$ cat src/rtl/mem_arbiter.sv
// ---------------------------------------------------------------------------
// mem_arbiter
// Shares one byte-wide synchronous memory port between an instruction-fetch
// (IF) client and a load/store (LS) client. A request is accepted in IDLE.
// LS has priority over IF. The transfer then runs one byte per cycle,
// little-endian, for 1, 2 or 4 bytes. A one-cycle done pulse goes to the
// owner, and the following cycle is an idle turnaround.
//
// Ports
//   clk, rst        clock (rising edge), asynchronous active-high reset
//   rdy             global pause; low freezes the engine and masks mem_wr
//   if_req/if_addr  fetch request and byte address (fetches are 4 bytes)
//   if_abort        cancels an IF-owned read; blocks IF acceptance in IDLE
//   if_done/if_data fetch completion pulse and fetched word
//   ls_req/ls_we    load/store request, 1 = store
//   ls_size         0 = byte, 1 = half, 2/3 = word
//   ls_addr/wdata   load/store address and store data
//   ls_done/rdata   load/store completion pulse and zero-extended load data
//   mem_din         memory read byte (returns mem[mem_a] one cycle later)
//   mem_dout/a/wr   memory write byte, address and write strobe
//   busy            engine is not idle
// ---------------------------------------------------------------------------
module mem_arbiter (
    input  logic        clk,
    input  logic        rst,
    input  logic        rdy,
    input  logic        if_req,
    input  logic [31:0] if_addr,
    input  logic        if_abort,
    output logic        if_done,
    output logic [31:0] if_data,
    input  logic        ls_req,
    input  logic        ls_we,
    input  logic [1:0]  ls_size,
    input  logic [31:0] ls_addr,
    input  logic [31:0] ls_wdata,
    output logic        ls_done,
    output logic [31:0] ls_rdata,
    input  logic [7:0]  mem_din,
    output logic [7:0]  mem_dout,
    output logic [31:0] mem_a,
    output logic        mem_wr,
    output logic        busy
);

    typedef enum logic [1:0] {
        S_IDLE  = 2'd0,
        S_READ  = 2'd1,
        S_WRITE = 2'd2
    } state_t;

    state_t      r_state, w_state_nxt;
    logic [2:0]  r_cnt, w_cnt_nxt;
    logic        r_owner_ls, w_owner_ls_nxt;
    logic [2:0]  r_len, w_len_nxt;
    logic [31:0] r_wdata, w_wdata_nxt;
    logic [31:0] r_buf, w_buf_nxt;
    logic [31:0] r_mem_a, w_mem_a_nxt;
    logic [7:0]  r_mem_dout, w_mem_dout_nxt;
    logic        r_mem_wr, w_mem_wr_nxt;
    logic        r_if_done, w_if_done_nxt;
    logic        r_ls_done, w_ls_done_nxt;
    logic [31:0] r_if_data, w_if_data_nxt;
    logic [31:0] r_ls_rdata, w_ls_rdata_nxt;

    logic        w_accept_ls, w_accept_if, w_abort, w_last_rd, w_last_wr;
    logic [1:0]  w_cap_idx;
    logic [31:0] w_rd_word;

    function automatic logic [2:0] size_to_len(input logic [1:0] size);
        case (size)
            2'd0:    return 3'd1;
            2'd1:    return 3'd2;
            default: return 3'd4;
        endcase
    endfunction

    function automatic logic [7:0] get_byte(input logic [31:0] word, input logic [1:0] idx);
        case (idx)
            2'd0:    return word[7:0];
            2'd1:    return word[15:8];
            2'd2:    return word[23:16];
            default: return word[31:24];
        endcase
    endfunction

    function automatic logic [31:0] put_byte(input logic [31:0] word, input logic [1:0] idx,
                                             input logic [7:0] b);
        logic [31:0] res;
        res = word;
        case (idx)
            2'd0:    res[7:0]   = b;
            2'd1:    res[15:8]  = b;
            2'd2:    res[23:16] = b;
            default: res[31:24] = b;
        endcase
        return res;
    endfunction

    // No acceptance while a done pulse is out: that cycle is the turnaround.
    assign w_accept_ls = (r_state == S_IDLE) && rdy && !r_if_done && !r_ls_done && ls_req;
    assign w_accept_if = (r_state == S_IDLE) && rdy && !r_if_done && !r_ls_done && !ls_req
                         && if_req && !if_abort;
    assign w_abort     = (r_state == S_READ) && rdy && !r_owner_ls && if_abort;
    // In READ cnt runs to n: cycle k issues byte k and captures byte k-1.
    assign w_last_rd   = (r_state == S_READ) && rdy && (r_cnt == r_len);
    assign w_last_wr   = (r_state == S_WRITE) && rdy && (r_cnt == r_len - 3'd1);
    assign w_cap_idx   = 2'(r_cnt - 3'd1);
    assign w_rd_word   = put_byte(r_buf, w_cap_idx, mem_din);

    // State register.
    always_ff @(posedge clk or posedge rst) begin
        if (rst) begin
            r_state <= S_IDLE;
        end else begin
            r_state <= w_state_nxt;
        end
    end

    // Next-state decode.
    always_comb begin
        w_state_nxt = r_state;
        case (r_state)
            S_IDLE: begin
                if (w_accept_ls) begin
                    w_state_nxt = ls_we ? S_WRITE : S_READ;
                end else if (w_accept_if) begin
                    w_state_nxt = S_READ;
                end else begin
                    w_state_nxt = S_IDLE;
                end
            end
            S_READ: begin
                if (w_abort || w_last_rd) begin
                    w_state_nxt = S_IDLE;
                end else begin
                    w_state_nxt = S_READ;
                end
            end
            S_WRITE: begin
                if (w_last_wr) begin
                    w_state_nxt = S_IDLE;
                end else begin
                    w_state_nxt = S_WRITE;
                end
            end
            default: w_state_nxt = S_IDLE;
        endcase
    end

    // Next values of the latched request, byte engine and registered outputs.
    always_comb begin
        w_cnt_nxt      = r_cnt;
        w_owner_ls_nxt = r_owner_ls;
        w_len_nxt      = r_len;
        w_wdata_nxt    = r_wdata;
        w_buf_nxt      = r_buf;
        w_mem_a_nxt    = r_mem_a;
        w_mem_dout_nxt = r_mem_dout;
        w_mem_wr_nxt   = r_mem_wr;
        w_if_done_nxt  = 1'b0;
        w_ls_done_nxt  = 1'b0;
        w_if_data_nxt  = r_if_data;
        w_ls_rdata_nxt = r_ls_rdata;
        case (r_state)
            S_IDLE: begin
                if (w_accept_ls) begin
                    w_owner_ls_nxt = 1'b1;
                    w_len_nxt      = size_to_len(ls_size);
                    w_wdata_nxt    = ls_wdata;
                    w_cnt_nxt      = 3'd0;
                    w_buf_nxt      = 32'd0;
                    w_mem_a_nxt    = ls_addr;
                    w_mem_dout_nxt = ls_we ? ls_wdata[7:0] : 8'd0;
                    w_mem_wr_nxt   = ls_we;
                end else if (w_accept_if) begin
                    w_owner_ls_nxt = 1'b0;
                    w_len_nxt      = 3'd4;
                    w_cnt_nxt      = 3'd0;
                    w_buf_nxt      = 32'd0;
                    w_mem_a_nxt    = if_addr;
                    w_mem_dout_nxt = 8'd0;
                    w_mem_wr_nxt   = 1'b0;
                end else begin
                    w_mem_dout_nxt = 8'd0;
                    w_mem_wr_nxt   = 1'b0;
                end
            end
            S_READ: begin
                if (!rdy || w_abort) begin
                    w_cnt_nxt = r_cnt;
                end else if (w_last_rd) begin
                    if (r_owner_ls) begin
                        w_ls_done_nxt  = 1'b1;
                        w_ls_rdata_nxt = w_rd_word;
                    end else begin
                        w_if_done_nxt  = 1'b1;
                        w_if_data_nxt  = w_rd_word;
                    end
                end else begin
                    w_cnt_nxt = r_cnt + 3'd1;
                    // Nothing to capture yet in cycle 0.
                    if (r_cnt != 3'd0) begin
                        w_buf_nxt = w_rd_word;
                    end else begin
                        w_buf_nxt = r_buf;
                    end
                    // Address stops at the last byte; it is held into IDLE.
                    if ((r_cnt + 3'd1) < r_len) begin
                        w_mem_a_nxt = r_mem_a + 32'd1;
                    end else begin
                        w_mem_a_nxt = r_mem_a;
                    end
                end
            end
            S_WRITE: begin
                if (!rdy) begin
                    w_cnt_nxt = r_cnt;
                end else if (w_last_wr) begin
                    w_ls_done_nxt  = 1'b1;
                    w_mem_wr_nxt   = 1'b0;
                    w_mem_dout_nxt = 8'd0;
                end else begin
                    w_cnt_nxt      = r_cnt + 3'd1;
                    w_mem_a_nxt    = r_mem_a + 32'd1;
                    w_mem_dout_nxt = get_byte(r_wdata, 2'(r_cnt + 3'd1));
                    w_mem_wr_nxt   = 1'b1;
                end
            end
            default: begin
                w_mem_wr_nxt   = 1'b0;
                w_mem_dout_nxt = 8'd0;
            end
        endcase
    end

    // Datapath and output registers.
    always_ff @(posedge clk or posedge rst) begin
        if (rst) begin
            r_cnt      <= 3'd0;
            r_owner_ls <= 1'b0;
            r_len      <= 3'd0;
            r_wdata    <= 32'd0;
            r_buf      <= 32'd0;
            r_mem_a    <= 32'd0;
            r_mem_dout <= 8'd0;
            r_mem_wr   <= 1'b0;
            r_if_done  <= 1'b0;
            r_ls_done  <= 1'b0;
            r_if_data  <= 32'd0;
            r_ls_rdata <= 32'd0;
        end else begin
            r_cnt      <= w_cnt_nxt;
            r_owner_ls <= w_owner_ls_nxt;
            r_len      <= w_len_nxt;
            r_wdata    <= w_wdata_nxt;
            r_buf      <= w_buf_nxt;
            r_mem_a    <= w_mem_a_nxt;
            r_mem_dout <= w_mem_dout_nxt;
            r_mem_wr   <= w_mem_wr_nxt;
            r_if_done  <= w_if_done_nxt;
            r_ls_done  <= w_ls_done_nxt;
            r_if_data  <= w_if_data_nxt;
            r_ls_rdata <= w_ls_rdata_nxt;
        end
    end

    // The write strobe must drop in the same cycle rdy falls, so it is gated here.
    assign mem_wr   = r_mem_wr & rdy;
    assign mem_a    = r_mem_a;
    assign mem_dout = r_mem_dout;
    assign if_done  = r_if_done;
    assign ls_done  = r_ls_done;
    assign if_data  = r_if_data;
    assign ls_rdata = r_ls_rdata;
    assign busy     = (r_state != S_IDLE);

endmodule

$ cat config.mk
export PLATFORM = ihp-sg13g2
export DESIGN_NAME = mem_arbiter
export DESIGN_NICKNAME = d
export VERILOG_FILES = /design/src/rtl/mem_arbiter.sv
export SDC_FILE = /design/constraint.sdc
export NUM_CORES = 1
export LEC_CHECK = 0
export ABC_CLOCK_PERIOD_IN_PS = 4800
export BUFFER_PORTS_ARGS = -buffer_cell sg13g2_buf_2
export CORE_MARGIN = 20
export CORE_UTILIZATION = 30
export DETAILED_ROUTE_END_ITERATION = 8
export PLACE_DENSITY = 0.53
export SKIP_CTS_REPAIR_TIMING = 1
export SLEW_MARGIN = 20
export SYNTH_ARGS = -nofsm -noshare
export SYNTH_HDL_FRONTEND = slang
export SYNTH_SLANG_ARGS = --single-unit
$ cat constraint.sdc
create_clock -name clk -period 4.8 [get_ports clk]
set_input_delay 0.96 -clock clk [delete_from_list [all_inputs] [get_ports clk]]
set_output_delay 0.96 -clock clk [all_outputs]
set_load 0.01 [all_outputs]
### Word-level counts from Yosys, hierarchy flattened

Index checks and enable logic that the tools add are counted.

| storage, ports and cells | value |
|---|---|
| register bits after elaboration | 180 |
| memory bits (writable) | 0 |
| ROM bits | 0 |
| word-level logic and storage cells | 133 |
| memories kept | 0 |
| input bits | 113 |
| output and inout port bits | 108 |
| bits in latches | 0 |

| operators by class | value |
|---|---|
| $lt $le $gt $ge | 1 |
| equal/unequal tests | 16 |
| bitwise gates (word level) | 4 |
| reductions and logical operators | 39 |
| add/subtract/negate cells | 4 |
| mux-type cells | 56 |
| $mul | 0 |
| div/mod/pow operators | 0 |
| shift-type cells | 0 |

Operators with widths:

| kind | number |
|---|---|
| $mux W32 | 12 |
| $pmux W32 S3 | 1 |
| $mux W8 | 8 |
| $pmux W32 S2 | 1 |
| $pmux W8 S3 | 2 |
| $add A32 B1 Y32 const B | 1 |
| $mux W3 | 8 |
| $mux W1 | 16 |
| $logic_and A1 B1 Y1 | 13 |
| $pmux W3 S3 | 1 |
| $eq A2 B1 Y1 const B | 4 |
| $logic_not A2 Y1 | 4 |
| $ne A2 B2 Y1 const B | 4 |
| $reduce_and A4 Y1 | 2 |
| $reduce_and A7 Y1 | 1 |
| $eq A2 B2 Y1 const B | 3 |
| $eq A3 B3 Y1 | 2 |
| $logic_not A1 Y1 | 6 |
| $mux W2 | 3 |
| $pmux W2 S3 | 1 |
| $pmux W3 S2 | 1 |
| $reduce_and A2 Y1 | 3 |
| $reduce_and A6 Y1 | 1 |
| $reduce_bool A2 Y1 | 3 |
| 14 further kinds | 19 |

### Longest topological paths before layout

Gate-level depths: netlist of run 1.

| depth | value |
|---|---|
| word-level depth | 10 |
| gate-level depth with buffers | 11 |
| gate-level depth less buffers | 7 |

### Least setup slack after synthesis of run 1

Ideal clock, no wire load.

| timing | value |
|---|---|
| path kind | input to register |
| from | in rdy |
| to | reg r_mem_a[12], in the netlist mem_a[12] |
| library setup time | 0.128 ns |
| arrival | 2.137 ns |
| slack | 2.535 ns |
| data required time | 4.672 ns |
| stages on the path | 11 |
| cells stage by stage | buf_4 nor2b_2 nand2_1 or4_1 buf_1 a221oi_1 o21ai_1 buf_8 buf_8 a21o_1 a22oi_1 |

| between the ends | value |
|---|---|
| cells in the longest elaborated chain, start to end | 8 |

Ends and longest elaborated chain:

| element | line | source |
|---|---|---|
| from (decl) | 26 | `input logic rdy,` |
| $logic_and A1 B1 Y1 (3 in a row) | 101, 102 |  |
| $logic_and A1 B1 Y1 | 102 | `assign w_accept_if = (r_state == S_IDLE) && rdy && !r_if_done && !r_ls_done && !ls_req` |
| $logic_and A1 B1 Y1 (2 in a row) | 103 | `&& if_req && !if_abort;` |
| $ne A3 B3 Y1 (no source line) | - |  |
| $reduce_and A7 Y1 (no source line) | - |  |
| to (signal assigned) | 258 | `r_mem_a <= w_mem_a_nxt;` |
| to (decl) | 58 | `logic [31:0] r_mem_a, w_mem_a_nxt;` |

Parallel ways exist; a longest one is shown, timed or not.
A chain may end at the register's enable or synchronous reset.

### Worst setup path in the final report of run 1

| timing | value |
|---|---|
| from | in rdy |
| to | reg r_mem_a[20], in the netlist mem_a[20] |

Same word-level chain as after synthesis.

==> metrics.yaml, run 1 <==
outcome:
  outcome: "finished with violations"
  violations: "fanout limit"
critical_path:
  cp.arrival_ns: 2.96
  worstRegToRegCells: 10
  worstSetupEndpointType: "flop"
  worstSetupPathType: "in -> reg"
  reg2reg_to: "mem_a[20]"
  r2r_setup_slack_ns: 2.43
  start_kind: "input port"
  critPathRequiredTime_ns: 5.04
  path_max_fanout: 8
  r2r_start: "r_cnt[2]"
clock_network:
  cts_buffers: 49
  cts-root-buf: "buf_8"
  cts_tree: "built"
  clock_latency_ns: 0.38
  clock-sinks: 180
  cts.path.max_buffers: 3
  clk_pin_slew_worst_paths_ns: 0.03
  ctsHtreeMaxLevel: 5
sta:
  fin_worst_skew_ns: 0.0154
  rsz0062_at_grt: "false"
  worst_slew_pin_slew_ns: 0.587
  setup_viol: 0
  hold_viol: 0
  slew_headroom_pct: 76.6
  drv_slew: 0
  fin_crit_sh_pct: 56.7
  drv_fanout: 1
  fin_crit_ns: 2.72
  fin_tns_setup_ns: 0
  fmax_ghz: 0.367
layout:
  layout-drive-gt1-share_pct: 23.9
  diodes: 0
  syn_to_final_growth_pct: 21.5
  instances_no_fill: 1133
  nNetsFinal: 1236
  design_area_um2: 19900
  fill_cells: 3387
place:
  gp_congestion: 0.581
  placed_cell_area_um2: 18300
  dp_hpwl_mm: 30.2
  io_buffers: 220
  placed_cells: 1072
synth:
  synth_fp_nets: 951
  ys_warn_count: 1
  synth_top_area_share_pct: 53.9
  avgSynthCellArea_um2: 19.5
  synthTopCellsByArea: "dfrbpq_1 (54%), mux2_1 (17%), a22oi_1 (4.6%)"
  yosysTopAreaCell: "dfrbpq_1"
  netlist_instances: 838
  ys_ff_latch: 180
  yosys.cell_count.top_type: "dfrbpq_1"
  ys_top_cells_by_count: "dfrbpq_1 (180), mux2_1 (157), inv_1 (70)"
  ys.flop_type: "dfrbpq_1"
  ys_types: 31
  yosysSeqAreaShare_pct: 53.9
  syn_area_um2: 16400
pwr:
  p_leak_nw: 2240
  cellPowerDensity_nw_per_um2: 297
  peakVddDrop_uv: 2620
floorplanning:
  tap_cells: 0
  die_w_um: 274
  core_area_um2: 53800
  floorplan.die_area_um2: 74800
  dieHeight_um: 274
  start_util_pct: 30.4
  num_rows: 61
  pin_count: 221
drt:
  num_vias: 6872
  drt_iter0_markers: 241
  drt_wl_total_mm: 38.3
  drt.antenna.violating_nets: 0
  drc: 0
  wl_per_cell_um: 33.8
  via_per_inst: 6.07
  dr.pass1.iters: 4
grt:
  grt_pass1_vias: 7602
  grt_start_max_net_pins: 17
  antenna_found_initial: 0
  grtUsageTotal_pct: 6.66
  globalRouteOverflowTotal: 0
  grt_pass1_wl_mm: 56.2
worst_hold_path:
  hold_depth: 2
  min_from: "mem_dout[7]"
  hold_class: "reg -> reg"
  hold_end: "mem_dout[7]"
run:
  max_cap_violations: 0
where the power goes:
group	internal, mW	total, mW	switching [mW]
registers	2.65	2.87	0.217
clock network	0.997	1.49	0.496
logic	0.744	1.54	0.800
total	4.39	5.91	1.51
placed cells by master, fill, tap and decap left out, drive strengths merged:
cell,netlist,final
or2,18,18
and4,4,4
nand2,49,49
mux4,8,8
nor3,6,6
and3,3,3
nor4,4,4
and2,10,10
nor2b,6,6
xnor2,3,3
dfrbpq,180,180
mux2,157,157
nand3,29,29
nor2,27,27
or3,1,1
a22oi,69,69
a21oi,17,17
inv,70,82
o21ai,57,57
buf,72,355
a21o,15,15
a221oi,3,3
nand2b,16,16
nand4,10,10
nand3b,2,2
or4,2,2
registers in the layout, summed over array words and instances, names as in the netlist, 2 cells and up:
signal    count
if_data      32
ls_rdata     32
mem_a        32
r_buf        32
r_wdata      32
mem_dout      8
r_cnt         3
r_len         3
r_state       2
kinds of logic after synthesis:
family / synth area share [%]
AO/OA/AOI/OAI: 10.1
XOR/XNOR: 0.266
buffers and inverters: 6.42
flip-flops: 53.9
multiplexers: 19.3
AND/OR/NAND/NOR: 10.0
layer usage:
layer / GRT usage, % / vias up / wire (um)
Metal1: - / 3669 / -
Metal2: 14.7 / 3160 / 19000
Metal3: 12.1 / 43 / 18900
Metal4: 0.0752 / 0 / 333
Metal5: 0 / - / 0
worst max-delay path: stages:
cell,delay [ns]
buf_2,0.07
buf_1,0.15
nand4_1,0.21
nand4_1,0.20
a221oi_1,0.14
o21ai_1,0.37
buf_1,0.25
buf_1,0.21
buf_1,0.22
or2_1,0.13
a22oi_1,0.05
stage by stage:
| stage | util (%) | hold WS, ns | power (mW) | setup WS [ns] |
|---|---|---|---|---|
| floorplan | - | 0.278 | 3.96 | 0.575 |
| global placement | 34.0 | 0.287 | 4.44 | 1.79 |
| detailed placement | 34.0 | 0.291 | 4.45 | 1.69 |
| CTS | 37.0 | 0.300 | 5.96 | 2.08 |
| global route | 37.0 | 0.315 | 6.21 | 1.81 |
| finish | 37.0 | 0.295 | 5.91 | 2.08 |
area by class of cell:
cell class,count,area [um2],share of cell area (%)
flip-flops and latches,180,8820,44.3
multi-input cells,516,6500,32.7
inverters,70,381,1.92
clock inverters,12,65.3,0.328
clock buffers,49,1500,7.56
repair buffers,306,2620,13.2
worst max-delay path by stage:
stage	from	to	slack, ns	cells after the start
finish	rdy	mem_a[20]	2.08	11
floorplan	rst	if_data[0]	0.58	1
global route	rdy	mem_a[26]	1.81	11
detailed placement	rdy	mem_a[20]	1.69	11
global placement	rdy	mem_a[26]	1.79	11
CTS	rdy	mem_a[20]	2.08	11
(Power assumes the default switching activity.)
==> inputs of run 2 (changes only) <==
- ABC_CLOCK_PERIOD_IN_PS: 4800 -> 2700
- clock period: 4.8 -> 2.7 ns (I/O delays scaled with it)
==> run 2 against run 1 <==
The flow still finishes with violations (fanout limit). Cell count increased by 0.71%. Combinational power up 81%. Global-route usage rose by 0.099 points. Count of clock-buffer cells in the layout stayed put. Non-clock buffer count increased by 8. Critical path depth down 2. Utilization rose by 0.17 points. Register-to-register slack got worse by 1.8 ns. Sequential share of layout area decreased by 0.21 points.
==> metrics.yaml, run 2 (synthesis results as in run 1) <==
outcome:
  outcome: "finished with violations"  # unchanged
  violations: "fanout limit"  # unchanged
clock_network:
  cts_tree: "built"  # unchanged
  cts-root-buf: "buf_8"  # unchanged
  clock_latency_ns: 0.37  # was 0.38 ns
  cts_buffers: 49  # unchanged
  clk_pin_slew_worst_paths_ns: 0.03  # about the same
  clock-sinks: 180  # unchanged
  cts.path.max_buffers: 3  # unchanged
  ctsHtreeMaxLevel: 5  # unchanged
drt:
  drt.antenna.violating_nets: 0  # unchanged
  drt_wl_total_mm: 38.8  # was 38.3 mm
  dr.pass1.iters: 4  # unchanged
  drt_iter0_markers: 217  # was 241
  via_per_inst: 6.12  # was 6.07
  num_vias: 6979  # was 6872
  drc: 0  # unchanged
  wl_per_cell_um: 34.0  # was 33.8 um
floorplanning:
  tap_cells: 0  # unchanged
  start_util_pct: 30.4  # unchanged
  core_area_um2: 53800  # unchanged
  dieHeight_um: 274  # unchanged
  floorplan.die_area_um2: 74800  # unchanged
  die_w_um: 274  # unchanged
  num_rows: 61  # unchanged
  pin_count: 221  # unchanged
grt:
  use_metal3_pct: 12.4  # was 12.1%
  grt_pass1_vias: 7636  # was 7602
  grt_start_max_net_pins: 17  # unchanged
  grtUsageTotal_pct: 6.76  # was 6.66%
  grt_pass1_wl_mm: 57.0  # was 56.2 mm
  metal4_usage_pct: 0.00579  # was 0.0752%
  grt-busiest-layer: "Metal2"  # unchanged
  grt_use_metal2_pct: 14.9  # was 14.7%
  globalRouteOverflowTotal: 0  # unchanged
  antenna_found_initial: 0  # unchanged
pwr:
  peakVddDrop_uv: 10600  # was 2620 uV
  cellPowerDensity_nw_per_um2: 528  # was 297 nW/um2
  p_leak_nw: 2230  # was 2240 nW
  power_mw: 10.5  # was 5.91 mW
sta:
  fin_tns_setup_ns: 0  # unchanged
  fmax_ghz: 0.490
  slew_headroom_pct: 78.3  # was 76.6%
  fin_crit_sh_pct: 75.5
  whs_ns: 0.297  # was 0.295 ns
  rsz0062_at_grt: "false"  # unchanged
  drv_slew: 0  # unchanged
  setup_viol: 0  # unchanged
  hold_viol: 0  # unchanged
  worst_slew_pin_slew_ns: 0.544  # was 0.587 ns
  fin_crit_ns: 2.04
  worst_slack_ns: 0.661  # was 2.08 ns
  drv_fanout: 1  # unchanged
  fin_worst_skew_ns: 0.00749  # was 0.0154 ns
layout:
  final_cell_mix: "buf_2 (226), dfrbpq_1 (180), mux2_1 (157)"  # was buf_2 (220), dfrbpq_1 (180), mux2_1 (157)
  syn_to_final_growth_pct: 22.1  # was 21.5%
  final_common_cell: "buf_2"  # unchanged
  fill_cells: 3397  # was 3387
  multiInputGateArea_um2: 6500  # unchanged
  diodes: 0  # unchanged
  fin_util_pct: 37.1  # was 37.0%
  design_area_um2: 20000  # was 19900 um2
  instances_no_fill: 1141  # was 1133
  layout-drive-gt1-share_pct: 24.6  # was 23.9%
  nNetsFinal: 1244  # was 1236
  regArea_um2: 8820  # unchanged
worst_hold_path:
  hold_class: "reg -> reg"  # unchanged
place:
  pre_cts_slack_ns: 0.437  # was 1.69 ns
  placed_cells: 1080  # was 1072
  dp_hpwl_mm: 30.5  # was 30.2 mm
  placed_cell_area_um2: 18400  # was 18300 um2
  gp_congestion: 0.572  # was 0.581
  io_buffers: 220  # unchanged
critical_path:
  worstSetupEndpointType: "flop"  # unchanged
  critPathRequiredTime_ns: 2.96  # was 5.04 ns
  path_max_fanout: 6  # was 8
  cp.arrival_ns: 2.30  # was 2.96 ns
  start_kind: "flop"  # was input port
  worstSetupPathType: "reg -> reg"  # was in -> reg
run:
  max_cap_violations: 0  # unchanged
run 2: cell count changes in the layout (fill, tap and decap cells not counted):
cell | previous run | this run
inv_1 | 82 | 81
buf_4 | 0 | 3
buf_1 | 86 | 85
inv_2 | 0 | 1
buf_2 | 220 | 226
run 2: layout make-up:
| class | count | share of cell area (%) |
|---|---|---|
| Sequential cell | 180 | 44.1 |
| Multi-Input combinational cell | 516 | 32.5 |
| Timing Repair Buffer | 314 | 13.6 |
| Clock buffer | 49 | 7.53 |
| Inverter | 70 | 1.92 |
| Clock inverter | 12 | 0.327 |
run 2: critical path: stages (launching register included):
cell	delay, ns
dfrbpq_1	0.24
xnor2_1	0.22
nand4_1	0.26
nand4_1	0.10
buf_1	0.14
a221oi_1	0.13
o21ai_1	0.36
buf_1	0.21
mux2_1	0.18
a21o_1	0.10
run 2: metal layers:
metal	up-vias	part of all wire [%]	wire, um
Metal5	-	0.013	5
Metal3	44	51	19600
Metal1	3679	-	-
Metal4	2	0.36	138
Metal2	3254	49	19000
run 2: final timing paths:
| check | slack (ns) | cells after the start | start | endpoint |
|---|---|---|---|---|
| max | 0.66 | 9 | r_cnt[2] | mem_a[0] |
| min | 0.30 | 2 | mem_dout[2] | mem_dout[2] |
| max reg2reg | 0.66 | 9 | r_cnt[2] | mem_a[0] |
| min reg2reg | 0.30 | 2 | mem_dout[2] | mem_dout[2] |
| max in group asynchronous | 1.55 | 5 | rst | r_wdata[16] |
| min in group asynchronous | 0.46 | 2 | rst | r_buf[5] |
run 2: power breakdown:
group          total (mW)  internal (mW)  switching (mW)
Clock                2.67           1.77           0.897
Combinational        2.78           1.35            1.44
Sequential           5.09           4.71           0.377
==> inputs of run 3 (changes only) <==
- ABC_CLOCK_PERIOD_IN_PS: 2700 -> 1600
- PLACE_DENSITY: 0.53 -> 0.55
- clock period: 2.7 -> 1.6 ns (I/O delays scaled with it)
==> run 3 against run 2 <==
The run still ends with fanout limit unresolved. Hold slack lost 0.16 ns. Utilization grew 1.6 points. Wire length grew 0.38%. Critical path depth is the same. Clock skew grew 0.0096 ns. Non-clock buffer count grew 70. Via count grew 3.4%. Largest cell class unchanged. Sequential power grew 68%. Worst setup slack lost 0.55 ns. Sequential share of layout area shrank 1.8 points. Flip-flop and latch count is the same.
==> metrics.yaml, run 3 (synthesis results as in run 1) <==
floorplanning:
  pin_count: 221  # unchanged
  start_util_pct: 30.4  # unchanged
  floorplan.die_area_um2: 74800  # unchanged
  num_rows: 61  # unchanged
  dieHeight_um: 274  # unchanged
  tap_cells: 0  # unchanged
  die_w_um: 274  # unchanged
  core_area_um2: 53800  # unchanged
grt:
  globalRouteOverflowTotal: 0  # unchanged
  grt_start_max_net_pins: 17  # unchanged
  grt_pass1_vias: 7771  # was 7636
  grt_pass1_wl_mm: 57.7  # was 57.0 mm
  grtUsageTotal_pct: 6.77  # was 6.76%
  antenna_found_initial: 0  # unchanged
drt:
  drt_iter0_markers: 264  # was 217
  drc: 0  # unchanged
  dr.pass1.iters: 4  # unchanged
  drt.antenna.violating_nets: 0  # unchanged
  wl_per_cell_um: 32.2  # was 34.0 um
  drt_wl_total_mm: 39.0  # was 38.8 mm
  via_per_inst: 5.96  # was 6.12
  num_vias: 7214  # was 6979
place:
  gp_congestion: 0.574  # was 0.572
  dp_hpwl_mm: 30.9  # was 30.5 mm
  io_buffers: 220  # unchanged
critical_path:
  crit_buf_inv: 2  # unchanged
  start_kind: "flop"  # unchanged
  cp.arrival_ns: 1.74  # was 2.30 ns
  critPathTopFamily: "simple AND/OR/NAND/NOR gates"  # was compound AO/OA/AOI/OAI gates
  worstSetupEndpointType: "flop"  # unchanged
  critPathSlowestCell: "dfrbpq_1"  # was o21ai_1
  worstSetupPathType: "reg -> reg"  # unchanged
  crit_chain: "nor2b_1, nand3_1, nor3_1, a21oi_1, o21ai_1, buf_8, buf_1, mux2_1, a21o_1"  # was xnor2_1, nand4_1, nand4_1, buf_1, a221oi_1, o21ai_1, buf_1, mux2_1, a21o_1
  slowest_delay_ns: 0.24  # was 0.36 ns
  critPathRequiredTime_ns: 1.85  # was 2.96 ns
  path_max_fanout: 8  # was 6
clock_network:
  cts.path.max_buffers: 3  # unchanged
  cts_tree: "built"  # unchanged
  ctsHtreeMaxLevel: 5  # unchanged
  clock_latency_ns: 0.38  # was 0.37 ns
  cts_buffers: 49  # unchanged
  clk_pin_slew_worst_paths_ns: 0.03  # about the same
  clock-sinks: 180  # unchanged
  cts-root-buf: "buf_8"  # unchanged
sta:
  fin_crit_ns: 1.49  # was 2.04 ns
  slew_headroom_pct: 84.7  # was 78.3%
  drv_fanout: 1  # unchanged
  drv_slew: 0  # unchanged
  setup_viol: 0  # unchanged
  fin_tns_setup_ns: 0  # unchanged
  whs_ns: 0.140  # was 0.297 ns
  worst_slew_pin_slew_ns: 0.384  # was 0.544 ns
  fin_worst_skew_ns: 0.0171  # was 0.00749 ns
  fmax_ghz: 0.671  # was 0.490 GHz
  fin_crit_sh_pct: 93.2  # was 75.5%
  hold_viol: 0  # unchanged
pwr:
  cellPowerDensity_nw_per_um2: 880  # was 528 nW/um2
  p_leak_nw: 2200  # was 2230 nW
  peakVddDrop_uv: 9430  # was 10600 uV
run:
  max_cap_violations: 0  # unchanged
layout:
  nNetsFinal: 1314  # was 1244
  diodes: 0  # unchanged
  final_common_cell: "buf_2"  # unchanged
  syn_to_final_growth_pct: 27.4  # was 22.1%
  layout-drive-gt1-share_pct: 27.6  # was 24.6%
  final_cell_mix: "buf_2 (247), dfrbpq_1 (175), mux2_1 (157)"  # was buf_2 (226), dfrbpq_1 (180), mux2_1 (157)
worst_hold_path:
  hold_class: "in -> reg"  # was reg -> reg
outcome:
  violations: "fanout limit"  # unchanged
  outcome: "finished with violations"  # unchanged
[run 3: cell count changes in the layout (fill, tap and decap cells not counted), moves of 5 or more]
cell	previous run	this run
buf_1	85	110
buf_2	226	247
buf_4	3	12
buf_8	33	48
dfrbpq_1	180	175
dfrbpq_2	0	5
[run 3: worst paths after layout]
| check | from | to | slack [ns] | depth (start not counted) |
|---|---|---|---|---|
| max | r_state[1] | mem_a[0] | 0.11 | 9 |
| max reg2reg | r_state[1] | mem_a[0] | 0.11 | 9 |
| min | ls_wdata[18] | r_wdata[18] | 0.14 | 2 |
| min reg2reg | mem_dout[7] | mem_dout[7] | 0.29 | 2 |
| min in group asynchronous | rst | mem_a[27] | 0.20 | 2 |
| max in group asynchronous | rst | r_buf[20] | 0.76 | 6 |
[run 3: layout make-up]
type                            instances  area, um2
Inverter                               70        388
Timing Repair Buffer                  384       3570
Clock inverter                         12       65.3
Fill cell                            3347      32900
Sequential cell                       180       8830
Clock buffer                           49       1500
Multi-Input combinational cell        516       6500
[run 3: routing by layer]
| metal | track usage (%) | routed length [um] | part of all wire, % |
|---|---|---|---|
| Metal2 | 15.7 | 19700 | 51 |
| Metal3 | 11.7 | 18800 | 48 |
| Metal4 | 0 | 456 | 1.2 |
| Metal5 | 0 | 0 | 0 |
[run 3: worst reg2reg max path, stage delays in order (launching register included)]
cell and delay, ns:
dfrbpq_1 0.24, nor2b_1 0.22, nand3_1 0.12, nor3_1 0.13, a21oi_1 0.09, o21ai_1 0.09, buf_8 0.13, buf_1 0.08
mux2_1 0.15, a21o_1 0.11
[run 3: power breakdown]
group,switching [mW],internal (mW)
sequential,0.608,7.96
combinational,2.56,2.73
clock,1.50,2.99
total,4.67,13.7
[run 3: through the flow]
stage                     cell area [um2]  total power [mW]  cells  util [%]  setup slack (ns)
after global routing                20900              19.3   1211      38.8          -0.00152
after CTS                           20800              18.4   1204      38.6           -0.0186
after floorplan                     16400              11.8    838         -            0.0209
final                               20900              18.4   1211      38.8             0.109
after detailed placement            19200              13.9   1143      35.7           -0.0984
after global placement              19200              13.9   1142      35.7           -0.0964
